===== config.mk =====
export PLATFORM = ihp-sg13g2
export DESIGN_NAME = lidar_frame_parser
export DESIGN_NICKNAME = d
export VERILOG_FILES = /design/src/rtl/lidar_pkg.sv /design/src/rtl/lidar_sum_accum.sv /design/src/rtl/lidar_frame_parser.sv
export SDC_FILE = /design/constraint.sdc
export NUM_CORES = 1
export LEC_CHECK = 0
export BUFFER_PORTS_ARGS = -buffer_cell sg13g2_buf_2
export CORE_MARGIN = 20
export CORE_UTILIZATION = 63
export DETAILED_ROUTE_END_ITERATION = 8
export GPL_TIMING_DRIVEN = 1
export MAX_ROUTING_LAYER = Metal4
export PLACE_DENSITY = 0.88
export SLEW_MARGIN = 30
export SYNTH_ARGS = -nofsm -noshare
export SYNTH_HDL_FRONTEND = slang
export SYNTH_SLANG_ARGS = --single-unit

===== constraint.sdc =====
create_clock -name clk_in -period 3.35 [get_ports clk_in]
set_input_delay 0.1675 -clock clk_in [delete_from_list [all_inputs] [get_ports clk_in]]
set_output_delay 0.1675 -clock clk_in [all_outputs]
set_load 0.01 [all_outputs]

===== src/rtl/lidar_pkg.sv =====
// Shared definitions for the lidar frame parser: FSM states, frame geometry
// and the default sync byte.
package lidar_pkg;

  typedef enum logic [1:0] {
    S_HDR1    = 2'd0,
    S_HDR2    = 2'd1,
    S_PAYLOAD = 2'd2,
    S_CSUM    = 2'd3
  } lidar_state_e;

  // HDR, HDR, 6 payload bytes, CSUM
  localparam int         LIDAR_FRAME_LEN   = 9;
  localparam int         LIDAR_PAYLOAD_LEN = 6;
  localparam logic [7:0] LIDAR_HDR_DEFAULT = 8'h59;

endpackage


===== src/rtl/lidar_sum_accum.sv =====
// 8-bit modulo-256 running-sum accumulator. Clear has priority over add;
// clear with add loads the incoming byte so a frame's first header byte
// can start a fresh sum in the same cycle.
module lidar_sum_accum (
  input  logic       clk_i,
  input  logic       rst_i,
  input  logic       clr_i,
  input  logic       add_i,
  input  logic [7:0] data_i,
  output logic [7:0] sum_o
);

  logic [7:0] sum_q;

  // Running sum; wrap-around is the intended checksum arithmetic.
  always_ff @(posedge clk_i) begin
    if (rst_i)      sum_q <= 8'h00;
    else if (clr_i) sum_q <= add_i ? data_i : 8'h00;
    else if (add_i) sum_q <= sum_q + data_i;
  end

  assign sum_o = sum_q;

endmodule


===== src/rtl/lidar_frame_parser.sv =====
// 9-byte lidar frame parser: HDR HDR DL DH SL SH TL TH CSUM (little-endian).
// Optional inter-byte timeout is built only when LIDAR_TIMEOUT_EN is defined;
// otherwise timeout_err_out stays 0 and partial frames wait indefinitely.
module lidar_frame_parser
  import lidar_pkg::*;
#(
  parameter logic [7:0] HEADER_BYTE    = LIDAR_HDR_DEFAULT,
  parameter int         TIMEOUT_CYCLES = 100000
) (
  input  logic        clk_in,
  input  logic        rst_in,
  input  logic [7:0]  byte_in,
  input  logic        byte_valid_in,
  output logic [15:0] distance_out,
  output logic [15:0] strength_out,
  output logic [15:0] temperature_out,
  output logic        data_valid_out,
  output logic        checksum_err_out,
  output logic        timeout_err_out,
  output logic [7:0]  err_count_out
);

  lidar_state_e state_q;
  logic [2:0]   idx_q;
  logic [LIDAR_PAYLOAD_LEN-1:0][7:0] pay_q;  // pay_q[0] = Dist_L once full
  logic [15:0]  dist_q, str_q, temp_q;
  logic         dv_q, cerr_q, terr_q;
  logic [7:0]   ecnt_q;

  logic         acc_clr, acc_add;
  logic [7:0]   sum;
  logic         tmo_fire;
  logic         is_hdr;

  assign is_hdr = (byte_in == HEADER_BYTE);

`ifdef LIDAR_TIMEOUT_EN
  localparam int TW = $clog2(TIMEOUT_CYCLES + 1);
  localparam logic [TW-1:0] T_LAST = TW'(TIMEOUT_CYCLES - 1);
  logic [TW-1:0] timer_q;

  // A byte in the firing cycle wins, so fire only on idle cycles mid-frame.
  assign tmo_fire = (state_q != S_HDR1) && !byte_valid_in && (timer_q == T_LAST);

  // Idle-cycle counter; cleared by any accepted byte, while hunting, or on fire.
  always_ff @(posedge clk_in) begin
    if (rst_in)                                           timer_q <= '0;
    else if (byte_valid_in || state_q == S_HDR1 || tmo_fire) timer_q <= '0;
    else                                                  timer_q <= timer_q + TW'(1);
  end
`else
  assign tmo_fire = 1'b0;
`endif

  // Accumulator control: sum holds bytes 0..7 of the frame in progress.
  always_comb begin
    acc_clr = 1'b0;
    acc_add = 1'b0;
    if (byte_valid_in) begin
      unique case (state_q)
        S_HDR1: begin
          acc_clr = 1'b1;
          acc_add = is_hdr;
        end
        S_HDR2: begin
          acc_add = is_hdr;
          acc_clr = !is_hdr;
        end
        S_PAYLOAD: acc_add = 1'b1;
        S_CSUM:    acc_clr = 1'b1;
        default:   acc_clr = 1'b1;
      endcase
    end else if (tmo_fire) begin
      acc_clr = 1'b1;
    end
  end

  lidar_sum_accum u_sum (
    .clk_i  (clk_in),
    .rst_i  (rst_in),
    .clr_i  (acc_clr),
    .add_i  (acc_add),
    .data_i (byte_in),
    .sum_o  (sum)
  );

  // Frame FSM with registered result and pulse outputs.
  always_ff @(posedge clk_in) begin
    if (rst_in) begin
      state_q <= S_HDR1;
      idx_q   <= 3'd0;
      pay_q   <= '0;
      dist_q  <= 16'h0000;
      str_q   <= 16'h0000;
      temp_q  <= 16'h0000;
      dv_q    <= 1'b0;
      cerr_q  <= 1'b0;
      terr_q  <= 1'b0;
      ecnt_q  <= 8'h00;
    end else begin
      dv_q   <= 1'b0;
      cerr_q <= 1'b0;
      terr_q <= 1'b0;
      if (byte_valid_in) begin
        unique case (state_q)
          S_HDR1: if (is_hdr) state_q <= S_HDR2;
          S_HDR2: begin
            state_q <= is_hdr ? S_PAYLOAD : S_HDR1;
            idx_q   <= 3'd0;
          end
          S_PAYLOAD: begin
            // No re-sync here: header-valued bytes are ordinary payload.
            pay_q <= {byte_in, pay_q[LIDAR_PAYLOAD_LEN-1:1]};
            if (idx_q == 3'd5) begin
              idx_q   <= 3'd0;
              state_q <= S_CSUM;
            end else begin
              idx_q <= idx_q + 3'd1;
            end
          end
          S_CSUM: begin
            if (byte_in == sum) begin
              dist_q <= {pay_q[1], pay_q[0]};
              str_q  <= {pay_q[3], pay_q[2]};
              temp_q <= {pay_q[5], pay_q[4]};
              dv_q   <= 1'b1;
            end else begin
              cerr_q <= 1'b1;
              if (ecnt_q != 8'hFF) ecnt_q <= ecnt_q + 8'd1;
            end
            state_q <= S_HDR1;
          end
          default: state_q <= S_HDR1;
        endcase
      end else if (tmo_fire) begin
        state_q <= S_HDR1;
        idx_q   <= 3'd0;
        terr_q  <= 1'b1;
      end
    end
  end

  assign distance_out     = dist_q;
  assign strength_out     = str_q;
  assign temperature_out  = temp_q;
  assign data_valid_out   = dv_q;
  assign checksum_err_out = cerr_q;
  assign timeout_err_out  = terr_q;
  assign err_count_out    = ecnt_q;

endmodule

==> insert_results.sql, run 1 <==
INSERT INTO impl_metrics (metric_group, metric, value, unit) VALUES
('detailed_routing', 'wl_per_cell', '22.09', 'µm'),
('cts', 'clkSlewWorstSetupHoldPaths', '40', 'ps'),
('synthesis', 'mappedNetlistArea', '10560', 'µm²'),
('global_routing', 'gr-usage-all-layers', '13.17', '%'),
('power', 'power_density', '245.6', 'nW/µm²'),
('detailed_routing', 'drt_first_pass_iters', '5', ''),
('cts', 'postCtsSetupRepairBufs', '0', ''),
('global_routing', 'antenna_found_initial', '0', ''),
('floorplanning', 'die_x', '169.5', 'µm'),
('cells_and_area', 'final_cell_area', '12780', 'µm²'),
('global_routing', 'maximum_number_of_pins_on_one_net_before_global_route_repair', '17', ''),
('cells_and_area', 'antennaDiodeCount', '0', ''),
('detailed_routing', 'route.final.wire_length', '19700', 'µm'),
('cts', 'cts_inserted_buffers', '49', ''),
('sta', 'achievable-frequency', '538.9', 'MHz'),
('cells_and_area', 'final_layout_fill_cell_count', '651', ''),
('cts', 'tritoncts', 'done', ''),
('power', 'vdd_drop_max', '6.077', 'mV'),
('placement', 'placement.setup.worst_slack', '1506', 'ps'),
('hold_path', 'hold_path_class', 'in -> reg', ''),
('cells_and_area', 'layout-drive-gt1-share', '15.25', '%'),
('detailed_routing', 'drc_markers', '0', ''),
('sta', 'worst_pin_slew', '342.6', 'ps'),
('floorplanning', 'std_cell_rows', '33', ''),
('floorplanning', 'die_h', '169.5', 'µm'),
('sta', 'fanout_violations', '1', ''),
('detailed_routing', 'drtIter0Drc', '311', ''),
('synthesis', 'synthTopCellsByArea', 'sg13g2_dfrbpq_1 (55%), sg13g2_nand2_1 (14%), sg13g2_a21oi_1 (9.0%)', ''),
('synthesis', 'post_synth.cell_area_avg', '16.52', 'µm²'),
('global_routing', 'wire_length_of_the_first_global_routing_pass', '31530', 'µm'),
('sta', 'timing.slew.headroom', '86.34', '%'),
('synthesis', 'synth.distinct_cells', '38', ''),
('synthesis', 'ys_ff_latch', '119', ''),
('sta', 'final.setup.tns', '0', 'ps'),
('synthesis', 'synth_largest_type_area_fraction', '55.22', '%'),
('flow_run', 'max_cap_violations', '0', ''),
('synthesis', 'synthMostInstantiatedCell', 'sg13g2_nand2_1', ''),
('power', 'fin_total_pwr', '3.138', 'mW'),
('sta', 'finClkSkew', '13.68', 'ps'),
('cells_and_area', 'sequential_cell_area', '5830', 'µm²'),
('detailed_routing', 'drt.antenna.violating_nets', '0', ''),
('floorplanning', 'area_of_the_core', '16110', 'µm²'),
('placement', 'finalWeightedCongestion', '0.6106', ''),
('placement', 'dpl.cell_count', '827', ''),
('detailed_routing', 'routed-via-count', '4959', ''),
('cells_and_area', 'number_of_standard_cells_in_the_final_layout_excluding_fillers', '892', ''),
('sta', 'finalCritPeriodShare', '55.39', '%'),
('power', 'net-switching-power', '0.4793', 'mW'),
('run_status', 'run_status', 'finished, violations left', ''),
('critical_path', 'crit_path_max_fo', '8', ''),
('synthesis', 'ys_top_cells_by_count', 'sg13g2_nand2_1 (205), sg13g2_dfrbpq_1 (119), sg13g2_a21oi_1 (105)', ''),
('global_routing', 'gr-total-overflow', '0', ''),
('power', 'sw_frac_of_total', '15.27', '%'),
('synthesis', 'synth_ff_type', 'sg13g2_dfrbpq_1', ''),
('cts', 'tritoncts_num_sinks', '119', ''),
('detailed_routing', 'route.detailed.vias_per_inst', '5.559', ''),
('sta', 'setup_viol_count_final', '0', ''),
('sta', 'final_hold_viol_count', '0', ''),
('critical_path', 'worstPathRequired', '3650', 'ps'),
('sta', 'timing_max_transition_violations_final', '0', ''),
('placement', 'placed_area', '11760', 'µm²'),
('run_status', 'violated_checks', 'max-fanout violations', ''),
('cells_and_area', 'area_overhead_vs_synth', '21.03', '%'),
('global_routing', 'via_count_of_the_first_global_routing_pass', '4937', ''),
('placement', 'detailedPlacementHpwl', '14440', 'µm'),
('power', 'p_seq_share', '61.3', '%'),
('floorplanning', 'io-pin-count', '70', ''),
('cts', 'number_of_h_tree_branching_levels', '5', ''),
('power', 'internal_power', '2.659', 'mW'),
('global_routing', 'gr-max-usage-layer', 'Metal2', ''),
('synthesis', 'yosysTopAreaCell', 'sg13g2_dfrbpq_1', '');
## logic make-up (layout without fill, tap and decap cells)
group	Yosys count	after routing	share of synthesized area (%)
xor+xnor	19	19	2.612
simple gates	297	297	22.48
compound gates	139	139	12.63
other cells	2	120	0.1375
mux	1	1	0.1719
flops	119	119	55.22
buf+inv	62	197	6.754
## cell usage in the layout (no fill, tap or decap)
cell type and count:
sg13g2_nor3_1 8, sg13g2_nor4_1 2, sg13g2_nand2b_1 6, sg13g2_or2_1 3, sg13g2_nor2_2 6, sg13g2_dfrbpq_1 119
sg13g2_nor3_2 2, sg13g2_nor4_2 2, sg13g2_inv_1 22, sg13g2_tielo 1, sg13g2_nand2b_2 2, sg13g2_dlygate4sd3_1 7
sg13g2_nand3_1 6, sg13g2_o21ai_1 16, sg13g2_buf_8 16, sg13g2_xnor2_1 14, sg13g2_or3_1 1, sg13g2_a21oi_1 105
sg13g2_a21o_2 2, sg13g2_and3_1 2, sg13g2_a22oi_1 6, sg13g2_a21oi_2 2, sg13g2_buf_2 68, sg13g2_nand4_1 3
sg13g2_a221oi_1 6, sg13g2_and4_1 2, sg13g2_nand2_1 205, sg13g2_nand2_2 3, sg13g2_and2_1 7, sg13g2_nor2b_1 5
sg13g2_buf_4 33, sg13g2_a21o_1 2, sg13g2_tiehi 119, sg13g2_buf_1 51, sg13g2_xor2_1 5, sg13g2_nor2_1 30
sg13g2_nand3b_1 2, sg13g2_mux2_1 1
## repair_timing
action / CTS / global route
resized for setup: 0 / 0
endpoints found under the hold margin: 6 / 1
hold buffers: 6 / 1
## final cells by class
cell class                      instances  area share [%]
Sequential cell                       119           45.62
Multi-Input combinational cell        456           31.31
Timing Repair Buffer                  126           8.618
Tie cell                              120           6.815
Clock buffer                           49           6.702
Inverter                               13          0.5537
Clock inverter                          9          0.3834
## power by group through the flow
stage,clock [mW],combinational [mW],sequential (mW)
3_3_place_gp,0,0.0623,1.94
2_1_floorplan,0,0.0566,1.94
6_report,1.14,0.0741,1.92
4_1_cts,1.15,0.0693,1.92
3_5_place_dp,0,0.0645,1.94
5_1_grt,1.22,0.0826,1.92
## sequential cells by signal, summed over array words and instances, names as in the netlist
name,cells
pay_q,48
distance_out,16
strength_out,16
temperature_out,16
err_count_out,8
u_sum.sum_o,8
idx_q,3
state_q,2
checksum_err_out,1
data_valid_out,1
## worst paths after layout
path | startpoint | endpoint | slack (ps) | depth (start not counted)
max reg2reg | u_sum.sum_o[4] | strength_out[2] | 1490 | 10
min | byte_in[1] | pay_q[41] | 20 | 3
min reg2reg | distance_out[6] | distance_out[6] | 300 | 2
max | u_sum.sum_o[4] | strength_out[2] | 1490 | 10
## routing by layer
metal   up-vias  wire length [µm]
Metal1     2575                 -
Metal2     2197             11290
Metal3      187              7135
Metal4        0              1278
Metal5        -                 0
## per-stage QoR
step                      hold slack, ps  util (%)
after floorplan                    273.3         -
after global placement             279.1     73.01
after detailed placement           290.9     73.01
after CTS                          4.407     79.24
after global routing               34.42     79.34
final                              15.80     79.34
## worst max-delay path, cell delays in order, from the launching register on
cell	delay, ps
sg13g2_dfrbpq_1	220
sg13g2_xnor2_1	190
sg13g2_and4_1	230
sg13g2_nand2_2	80
sg13g2_or2_1	180
sg13g2_buf_1	180
sg13g2_buf_1	170
sg13g2_buf_1	160
sg13g2_buf_1	160
sg13g2_nand2_1	80
sg13g2_a21oi_1	70
Power figures use the tool's default switching activity.
==> run 2: changes to the inputs <==
- ABC_AREA: unset -> 1
- CORE_UTILIZATION: 63 -> 52
- PLACE_DENSITY: 0.88 -> 0.78
- clock period: 3.35 -> 1.7 ns (I/O delays scaled with it)
==> run 2 against run 1 <==
- the flow still finishes with violations (max-fanout violations)
- die area rose by 7.7%
- setup slack got worse by 1300 ps
- largest cell class unchanged
- power rose by 100%
- maximum frequency up 23%
- critical path depth fell by 1
- highest routed layer unchanged
- combinational power rose to 3.2 times the previous value
- sequential power is 100% higher
- non-clock buffer count grew 11
- via count shrank 11%
- global-route usage shrank 2.1 points
- synthesized cell count decreased by 14%
==> insert_results.sql, run 2 <==
INSERT INTO impl_metrics (metric_group, metric, value, unit) VALUES
('floorplanning', 'nWellTaps', '0', ''),
('sta', 'worst_pin_slew', '209.1', 'ps'),
('cts', 'postCtsResizedCells', '0', ''),
('synthesis', 'synthTopCellsByArea', 'sg13g2_dfrbpq_1 (61%), sg13g2_a21oi_1 (11%), sg13g2_o21ai_1 (10%)', ''),
('floorplanning', 'std_cell_rows', '35', ''),
('synthesis', 'ys_top_cells_by_count', 'sg13g2_dfrbpq_1 (119), sg13g2_a21oi_1 (113), sg13g2_o21ai_1 (110)', ''),
('synthesis', 'synth_largest_type_area_fraction', '60.71', '%'),
('synthesis', 'synth_cells', '548', ''),
('cells_and_area', 'top_register', 'pay_q', ''),
('sta', 'timing.slew.headroom', '91.66', '%'),
('placement', 'finalWeightedCongestion', '0.6447', ''),
('synthesis', 'synth_ff_type', 'sg13g2_dfrbpq_1', ''),
('critical_path', 'worstPathRequired', '1990', 'ps'),
('detailed_routing', 'drt.antenna.violating_nets', '0', ''),
('synthesis', 'synthMostInstantiatedCell', 'sg13g2_dfrbpq_1', ''),
('cts', 'tritoncts', 'done', ''),
('detailed_routing', 'dr_wl_metal3', '7181', 'µm'),
('sta', 'achievable-frequency', '660.6', 'MHz'),
('cts', 'cts_inserted_buffers', '49', ''),
('critical_path', 'cp_startpoint_kind', 'flip-flop', ''),
('power', 'leakagePower', '421.4', 'nW'),
('cts', 'hold_buffers', '10', ''),
('cts', 'insertion_delay', '430', 'ps'),
('sta', 'finalCritPeriodShare', '89.04', '%'),
('floorplanning', 'initial_util', '53.62', '%'),
('critical_path', 'critical_path.n_buffers_inverters', '3', ''),
('cts', 'cts-root-to-sink-buffers', '3', ''),
('detailed_routing', 'route.detailed.vias_per_inst', '5.378', ''),
('power', 'power_density', '522.3', 'nW/µm²'),
('sta', 'rsz0062_at_grt', 'no', ''),
('global_routing', 'maximum_number_of_pins_on_one_net_before_global_route_repair', '17', ''),
('sta', 'setup_viol_count_final', '0', ''),
('global_routing', 'wire_length_of_the_first_global_routing_pass', '28860', 'µm'),
('cells_and_area', 'number_of_standard_cells_in_the_final_layout_excluding_fillers', '823', ''),
('cells_and_area', 'area_overhead_vs_synth', '27.14', '%'),
('cts', 'number_of_h_tree_branching_levels', '5', ''),
('critical_path', 'critical_path_arrival', '1810', 'ps'),
('detailed_routing', 'highest_layer', 'Metal4', ''),
('placement', 'dpl.cell_count', '755', ''),
('cts', 'postCtsSetupRepairBufs', '0', ''),
('floorplanning', 'die_area', '30940', 'µm²'),
('cts', 'root_buffer_cell', 'sg13g2_buf_4', ''),
('detailed_routing', 'routed-via-count', '4426', ''),
('floorplanning', 'die_x', '175.9', 'µm'),
('sta', 'timing_max_transition_violations_final', '0', ''),
('cells_and_area', 'largest_reg_flops', '48', ''),
('synthesis', 'yosysTopAreaCell', 'sg13g2_dfrbpq_1', ''),
('critical_path', 'cp_top_family', 'buffers and inverters', ''),
('cells_and_area', 'layout.nets', '827', ''),
('critical_path', 'crit_path_max_fo', '8', ''),
('run_status', 'violated_checks', 'max-fanout violations', ''),
('synthesis', 'ys_ff_latch', '119', ''),
('sta', 'final_period_minus_worst_setup_slack', '1514', 'ps'),
('floorplanning', 'io-pin-count', '70', ''),
('run_status', 'run_status', 'finished, violations left', ''),
('global_routing', 'antenna_found_initial', '0', ''),
('power', 'vdd_drop_max', '3.443', 'mV'),
('detailed_routing', 'wl_on_metal2', '10160', 'µm'),
('synthesis', 'mappedNetlistArea', '9602', 'µm²'),
('cells_and_area', 'sequential_cell_area', '5830', 'µm²'),
('placement', 'detailedPlacementHpwl', '13510', 'µm'),
('sta', 'final_hold_viol_count', '0', ''),
('critical_path', 'critical_path.max_stage_delay', '220', 'ps'),
('cells_and_area', 'final_layout_fill_cell_count', '876', ''),
('critical_path', 'critical_path.most_common_cell', 'sg13g2_buf_1', ''),
('detailed_routing', 'drc_markers', '0', ''),
('placement', 'portBuffers', '68', ''),
('synthesis', 'synth-seq-area-share', '60.71', '%'),
('critical_path', 'critical-path-slowest-cell', 'sg13g2_nor4_1', ''),
('global_routing', 'gr-total-overflow', '0', ''),
('detailed_routing', 'wl_metal4', '334', 'µm'),
('sta', 'final.setup.tns', '0', 'ps'),
('cts', 'clkSlewWorstSetupHoldPaths', '40', 'ps'),
('synthesis', 'yosys_warnings', '1', ''),
('sta', 'finClkSkew', '7.837', 'ps'),
('power', 'fin_total_pwr', '6.376', 'mW'),
('detailed_routing', 'drt_first_pass_iters', '4', ''),
('sta', 'hold_ws', '208.6', 'ps'),
('global_routing', 'via_count_of_the_first_global_routing_pass', '4654', ''),
('cells_and_area', 'antennaDiodeCount', '0', ''),
('critical_path', 'cp_cell_sequence', 'xor2_1 > nor4_1 > nand2b_2 > nor2b_1 > buf_8 > buf_1 > buf_1 > o21ai_1 > a21oi_1', ''),
('sta', 'timing.final.ws_setup', '186.3', 'ps'),
('detailed_routing', 'route.final.wire_length', '17670', 'µm'),
('cts', 'tritoncts_num_sinks', '119', ''),
('floorplanning', 'area_of_the_core', '17910', 'µm²'),
('sta', 'fanout_violations', '1', ''),
('placement', 'placement.setup.worst_slack', '227.8', 'ps'),
('cells_and_area', 'mostFrequentLayoutCells', 'sg13g2_dfrbpq_1 (119), sg13g2_tiehi (119), sg13g2_a21oi_1 (113), sg13g2_o21ai_1 (110), sg13g2_inv_1 (80)', ''),
('critical_path', 'crit_type', 'reg -> reg', ''),
('cells_and_area', 'layout-drive-gt1-share', '17.62', '%'),
('floorplanning', 'die_h', '175.9', 'µm'),
('detailed_routing', 'wl_per_cell', '21.47', 'µm'),
('detailed_routing', 'drtIter0Drc', '242', ''),
('hold_path', 'hold_path_class', 'in -> reg', ''),
('flow_run', 'max_cap_violations', '0', ''),
('cells_and_area', 'multi_input_comb_area', '2934', 'µm²'),
('synthesis', 'synth.distinct_cells', '29', ''),
('global_routing', 'gr-usage-all-layers', '11.05', '%'),
('synthesis', 'post_synth.cell_area_avg', '17.52', 'µm²'),
('critical_path', 'kind_of_end_point_of_the_critical_path', 'flip-flop', '');
[run 2: cell count changes in the layout (fill, tap and decap cells not counted), moves of 5 or more]
cell and change:
sg13g2_xnor2_1 -13, sg13g2_a22oi_1 -5, sg13g2_nor2_2 -5, sg13g2_nor2_1 -16, sg13g2_inv_1 +58, sg13g2_a221oi_1 -5
sg13g2_a21oi_1 +8, sg13g2_nand2_2 +11, sg13g2_o21ai_1 +94, sg13g2_nand2_1 -184, sg13g2_nand2b_1 -5, sg13g2_buf_2 +6
[run 2: worst paths after layout]
kind                   from                to  slack, ps  depth (start not counted)
max          u_sum.sum_o[4]   strength_out[2]        190                          9
min                  rst_in  err_count_out[7]        210                          3
max reg2reg  u_sum.sum_o[4]   strength_out[2]        190                          9
min reg2reg        pay_q[6]   distance_out[6]        290                          2
[run 2: logic make-up (layout without fill, tap and decap cells)]
logic type | Yosys count | in the layout | share of synthesized area [%]
AND/OR/NAND/NOR | 82 | 82 | 7.559
XOR/XNOR | 9 | 9 | 1.361
buffers and inverters | 109 | 266 | 8.579
flip-flops | 119 | 119 | 60.71
AO/OA/AOI/OAI | 227 | 227 | 21.64
other | 2 | 120 | 0.1512
[run 2: cell type report]
cell class              instances  area share, %
flip-flops and latches        119          47.76
multi-input cells             318          24.03
repair buffers                137          10.49
tie cells                     120          7.134
clock buffers                  49          7.015
inverters                      71          3.166
clock inverters                 9         0.4013
[run 2: report_power, final]
part / switching, mW / total [mW] / internal [mW]
clock: 0.829 / 2.24 / 1.41
combinational: 0.160 / 0.237 / 0.0771
sequential: 0.0265 / 3.90 / 3.87
[run 2: routing by layer]
layer   vias to the layer above  global-route usage, %
Metal5                        -                      -
Metal4                        0                0.08802
Metal3                       78                  11.43
Metal2                     1991                  21.52
Metal1                     2357                      -
[run 2: metrics by stage]
stage / util (%) / area [µm²]
detailed placement: 62.20 / 11140
global placement: 62.20 / 11140
global route: 68.17 / 12210
floorplan: - / 10460
CTS: 68.17 / 12210
finish: 68.17 / 12210
[run 2: worst reg2reg max path: stages, from the launching register on]
cell and delay, ps:
sg13g2_dfrbpq_1 210, sg13g2_xor2_1 140, sg13g2_nor4_1 220, sg13g2_nand2b_2 90, sg13g2_nor2b_1 130, sg13g2_buf_8 120
sg13g2_buf_1 150, sg13g2_buf_1 170, sg13g2_o21ai_1 90, sg13g2_a21oi_1 70
==> run 3: changes to the inputs <==
- CORE_ASPECT_RATIO: unset -> 0.9
==> run 3 against run 2 <==
- the flow still finishes with violations (max-fanout violations)
- non-clock buffer count shrank 2
- count of clock-buffer cells in the layout is the same
- setup slack lost 29 ps
- final cell count shrank 0.24%
- critical path depth is the same
- first-iteration DRC count grew 4.1%
- wire length grew 1.3%
- design area grew 5.0%
- maximum frequency shrank 1.9%
- sequential power is essentially flat
- critical endpoint is now strength_out[9]
- largest power group unchanged
==> insert_results.sql, run 3 (same netlist as run 2, synthesis figures left out) <==
INSERT INTO impl_metrics (metric_group, metric, value, unit) VALUES
('cells_and_area', 'mostFrequentLayoutCells', 'sg13g2_dfrbpq_1 (119), sg13g2_tiehi (119), sg13g2_a21oi_1 (113), sg13g2_o21ai_1 (110), sg13g2_inv_1 (80)', ''),
('sta', 'final_period_minus_worst_setup_slack', '1542', 'ps'),
('cells_and_area', 'top_register', 'pay_q', ''),
('placement', 'finalWeightedCongestion', '0.6326', ''),
('cells_and_area', 'number_of_standard_cells_in_the_final_layout_excluding_fillers', '821', ''),
('floorplanning', 'io-pin-count', '70', ''),
('sta', 'achievable-frequency', '648.3', 'MHz'),
('cts', 'clkSlewWorstSetupHoldPaths', '30', 'ps'),
('cells_and_area', 'layout-drive-gt1-share', '17.66', '%'),
('placement', 'dpl.cell_count', '753', ''),
('cts', 'insertion_delay', '360', 'ps'),
('critical_path', 'worstReg2RegEnd', 'strength_out[9]', ''),
('cts', 'postCtsSetupRepairBufs', '0', ''),
('power', 'clkPwrFrac', '48.4', '%'),
('sta', 'finalCritPeriodShare', '90.73', '%'),
('sta', 'hold_ws', '283.6', 'ps'),
('critical_path', 'worstPathRequired', '1920', 'ps'),
('critical_path', 'cp_startpoint_kind', 'flip-flop', ''),
('critical_path', 'worst_r2r_startpoint', 'u_sum.sum_o[4]', ''),
('placement', 'detailedPlacementHpwl', '12770', 'µm'),
('power', 'sw_frac_of_total', '15.96', '%'),
('floorplanning', 'die_h', '168.9', 'µm'),
('cells_and_area', 'area_overhead_vs_synth', '33.50', '%'),
('cells_and_area', 'final_layout_fill_cell_count', '801', ''),
('sta', 'fanout_violations', '1', ''),
('power', 'fin_total_pwr', '8.039', 'mW'),
('sta', 'setup_viol_count_final', '0', ''),
('detailed_routing', 'route.detailed.vias_per_inst', '5.359', ''),
('sta', 'timing.slew.headroom', '89.42', '%'),
('power', 'vdd_drop_max', '6.932', 'mV'),
('cts', 'tritoncts_num_sinks', '119', ''),
('power', 'p_seq_share', '48.6', '%'),
('critical_path', 'crit_path_max_fo', '8', ''),
('detailed_routing', 'drt.antenna.violating_nets', '0', ''),
('cells_and_area', 'layout.nets', '825', ''),
('cts', 'cts-root-to-sink-buffers', '3', ''),
('power', 'net-switching-power', '1.283', 'mW'),
('run_status', 'violated_checks', 'max-fanout violations', ''),
('cells_and_area', 'largest_reg_flops', '48', ''),
('power', 'power_density', '627.1', 'nW/µm²'),
('power', 'combPwrFrac', '2.9', '%'),
('cts', 'cts_inserted_buffers', '49', ''),
('critical_path', 'kind_of_end_point_of_the_critical_path', 'flip-flop', ''),
('sta', 'timing_max_transition_violations_final', '0', ''),
('detailed_routing', 'routed-via-count', '4400', ''),
('detailed_routing', 'route.final.wire_length', '17900', 'µm'),
('detailed_routing', 'wl_per_cell', '21.80', 'µm'),
('hold_path', 'hold_path.startpoint', 'pay_q[5]', ''),
('cells_and_area', 'antennaDiodeCount', '0', ''),
('cts', 'number_of_h_tree_branching_levels', '5', ''),
('hold_path', 'hold-path-endpoint', 'distance_out[5]', ''),
('global_routing', 'via_count_of_the_first_global_routing_pass', '4515', ''),
('power', 'leakagePower', '405.0', 'nW'),
('critical_path', 'crit_type', 'reg -> reg', ''),
('detailed_routing', 'drt_first_pass_iters', '4', ''),
('cts', 'root_buffer_cell', 'sg13g2_buf_8', ''),
('floorplanning', 'nWellTaps', '0', ''),
('flow_run', 'max_cap_violations', '0', ''),
('floorplanning', 'die_x', '183.2', 'µm'),
('global_routing', 'maximum_number_of_pins_on_one_net_before_global_route_repair', '17', ''),
('global_routing', 'antenna_found_initial', '0', ''),
('floorplanning', 'area_of_the_core', '17840', 'µm²'),
('placement', 'portBuffers', '68', ''),
('critical_path', 'timing.reg2reg.worst_path_depth', '9', ''),
('sta', 'finClkSkew', '5.594', 'ps'),
('floorplanning', 'die_area', '30950', 'µm²'),
('floorplanning', 'initial_util', '53.81', '%'),
('global_routing', 'gr-total-overflow', '0', ''),
('detailed_routing', 'drtIter0Drc', '252', ''),
('global_routing', 'gr-usage-all-layers', '10.95', '%'),
('power', 'internal_power', '6.755', 'mW'),
('detailed_routing', 'drc_markers', '0', ''),
('hold_path', 'hold_path_class', 'reg -> reg', ''),
('run_status', 'run_status', 'finished, violations left', ''),
('sta', 'rsz0062_at_grt', 'no', ''),
('sta', 'final_hold_viol_count', '0', ''),
('global_routing', 'wire_length_of_the_first_global_routing_pass', '28600', 'µm'),
('floorplanning', 'std_cell_rows', '33', ''),
('critical_path', 'critical_path_arrival', '1760', 'ps'),
('hold_path', 'hold_depth', '2', ''),
('sta', 'final.setup.tns', '0', 'ps'),
('cts', 'tritoncts', 'done', ''),
('critical_path', 'reg2reg_setup_slack', '160', 'ps'),
('sta', 'worst_pin_slew', '265.2', 'ps');
==> run 3: layer usage <==
layer	vias to the layer above	GRT usage, %	wire, µm	share of wire [%]
Metal4	0	0	392	2.2
Metal3	87	11.69	7484	42
Metal5	-	-	0	0
Metal1	2348	-	-	-
Metal2	1965	20.93	10020	56
==> run 3: cell type report <==
class                           count  area, µm²  area share (%)
Inverter                           71      386.5           3.015
Timing Repair Buffer              135       1234           9.625
Clock buffer                       49       1504           11.73
Tie cell                          120      870.9           6.794
Sequential cell                   119       5830           45.48
Multi-Input combinational cell    318       2945           22.97
Clock inverter                      9      48.99          0.3822
==> run 3: critical path: stages (launching register included) <==
cell and delay, ps:
sg13g2_dfrbpq_1 210, sg13g2_xor2_1 190, sg13g2_nor4_2 220, sg13g2_nand2b_2 90
sg13g2_nor2b_1 110, sg13g2_buf_8 120, sg13g2_buf_4 110, sg13g2_buf_1 150
sg13g2_o21ai_1 100, sg13g2_a21oi_1 100
==> run 3: how the worst max path moves through the flow <==
stage                               end           start  cells after the start
floorplan                data_valid_out  u_sum.sum_o[4]                      8
detailed placement      strength_out[9]  u_sum.sum_o[3]                      9
global placement    temperature_out[11]  u_sum.sum_o[1]                     10
finish                  strength_out[9]  u_sum.sum_o[4]                      9
CTS                    strength_out[12]  u_sum.sum_o[4]                      9
global route           strength_out[13]  u_sum.sum_o[1]                     10
==> run 3: power by group through the flow <==
stage	combinational (mW)	clock [mW]	sequential, mW
2_1_floorplan	0.154	0	3.93
4_1_cts	0.226	3.92	3.91
6_report	0.236	3.89	3.91
3_5_place_dp	0.208	0	3.94
5_1_grt	0.267	4.07	3.91
3_3_place_gp	0.202	0	3.94
==> run 3: per-stage QoR <==
stage                     setup WS [ps]  util (%)  instance area [µm²]
after floorplan                   550.3         -                10460
after global placement            312.4     62.16                11090
after detailed placement          195.1     62.16                11090
after CTS                         141.5     71.78                12810
after global routing              61.17     71.84                12820
final                             157.5     71.84                12820
==> run 3: timing repair <==
action / in CTS / in global routing
hold buffers: 10 / 0
gates resized for setup: 0 / 1
endpoints found under the setup margin: 0 / 1
hold endpoints to repair: 16 / 0
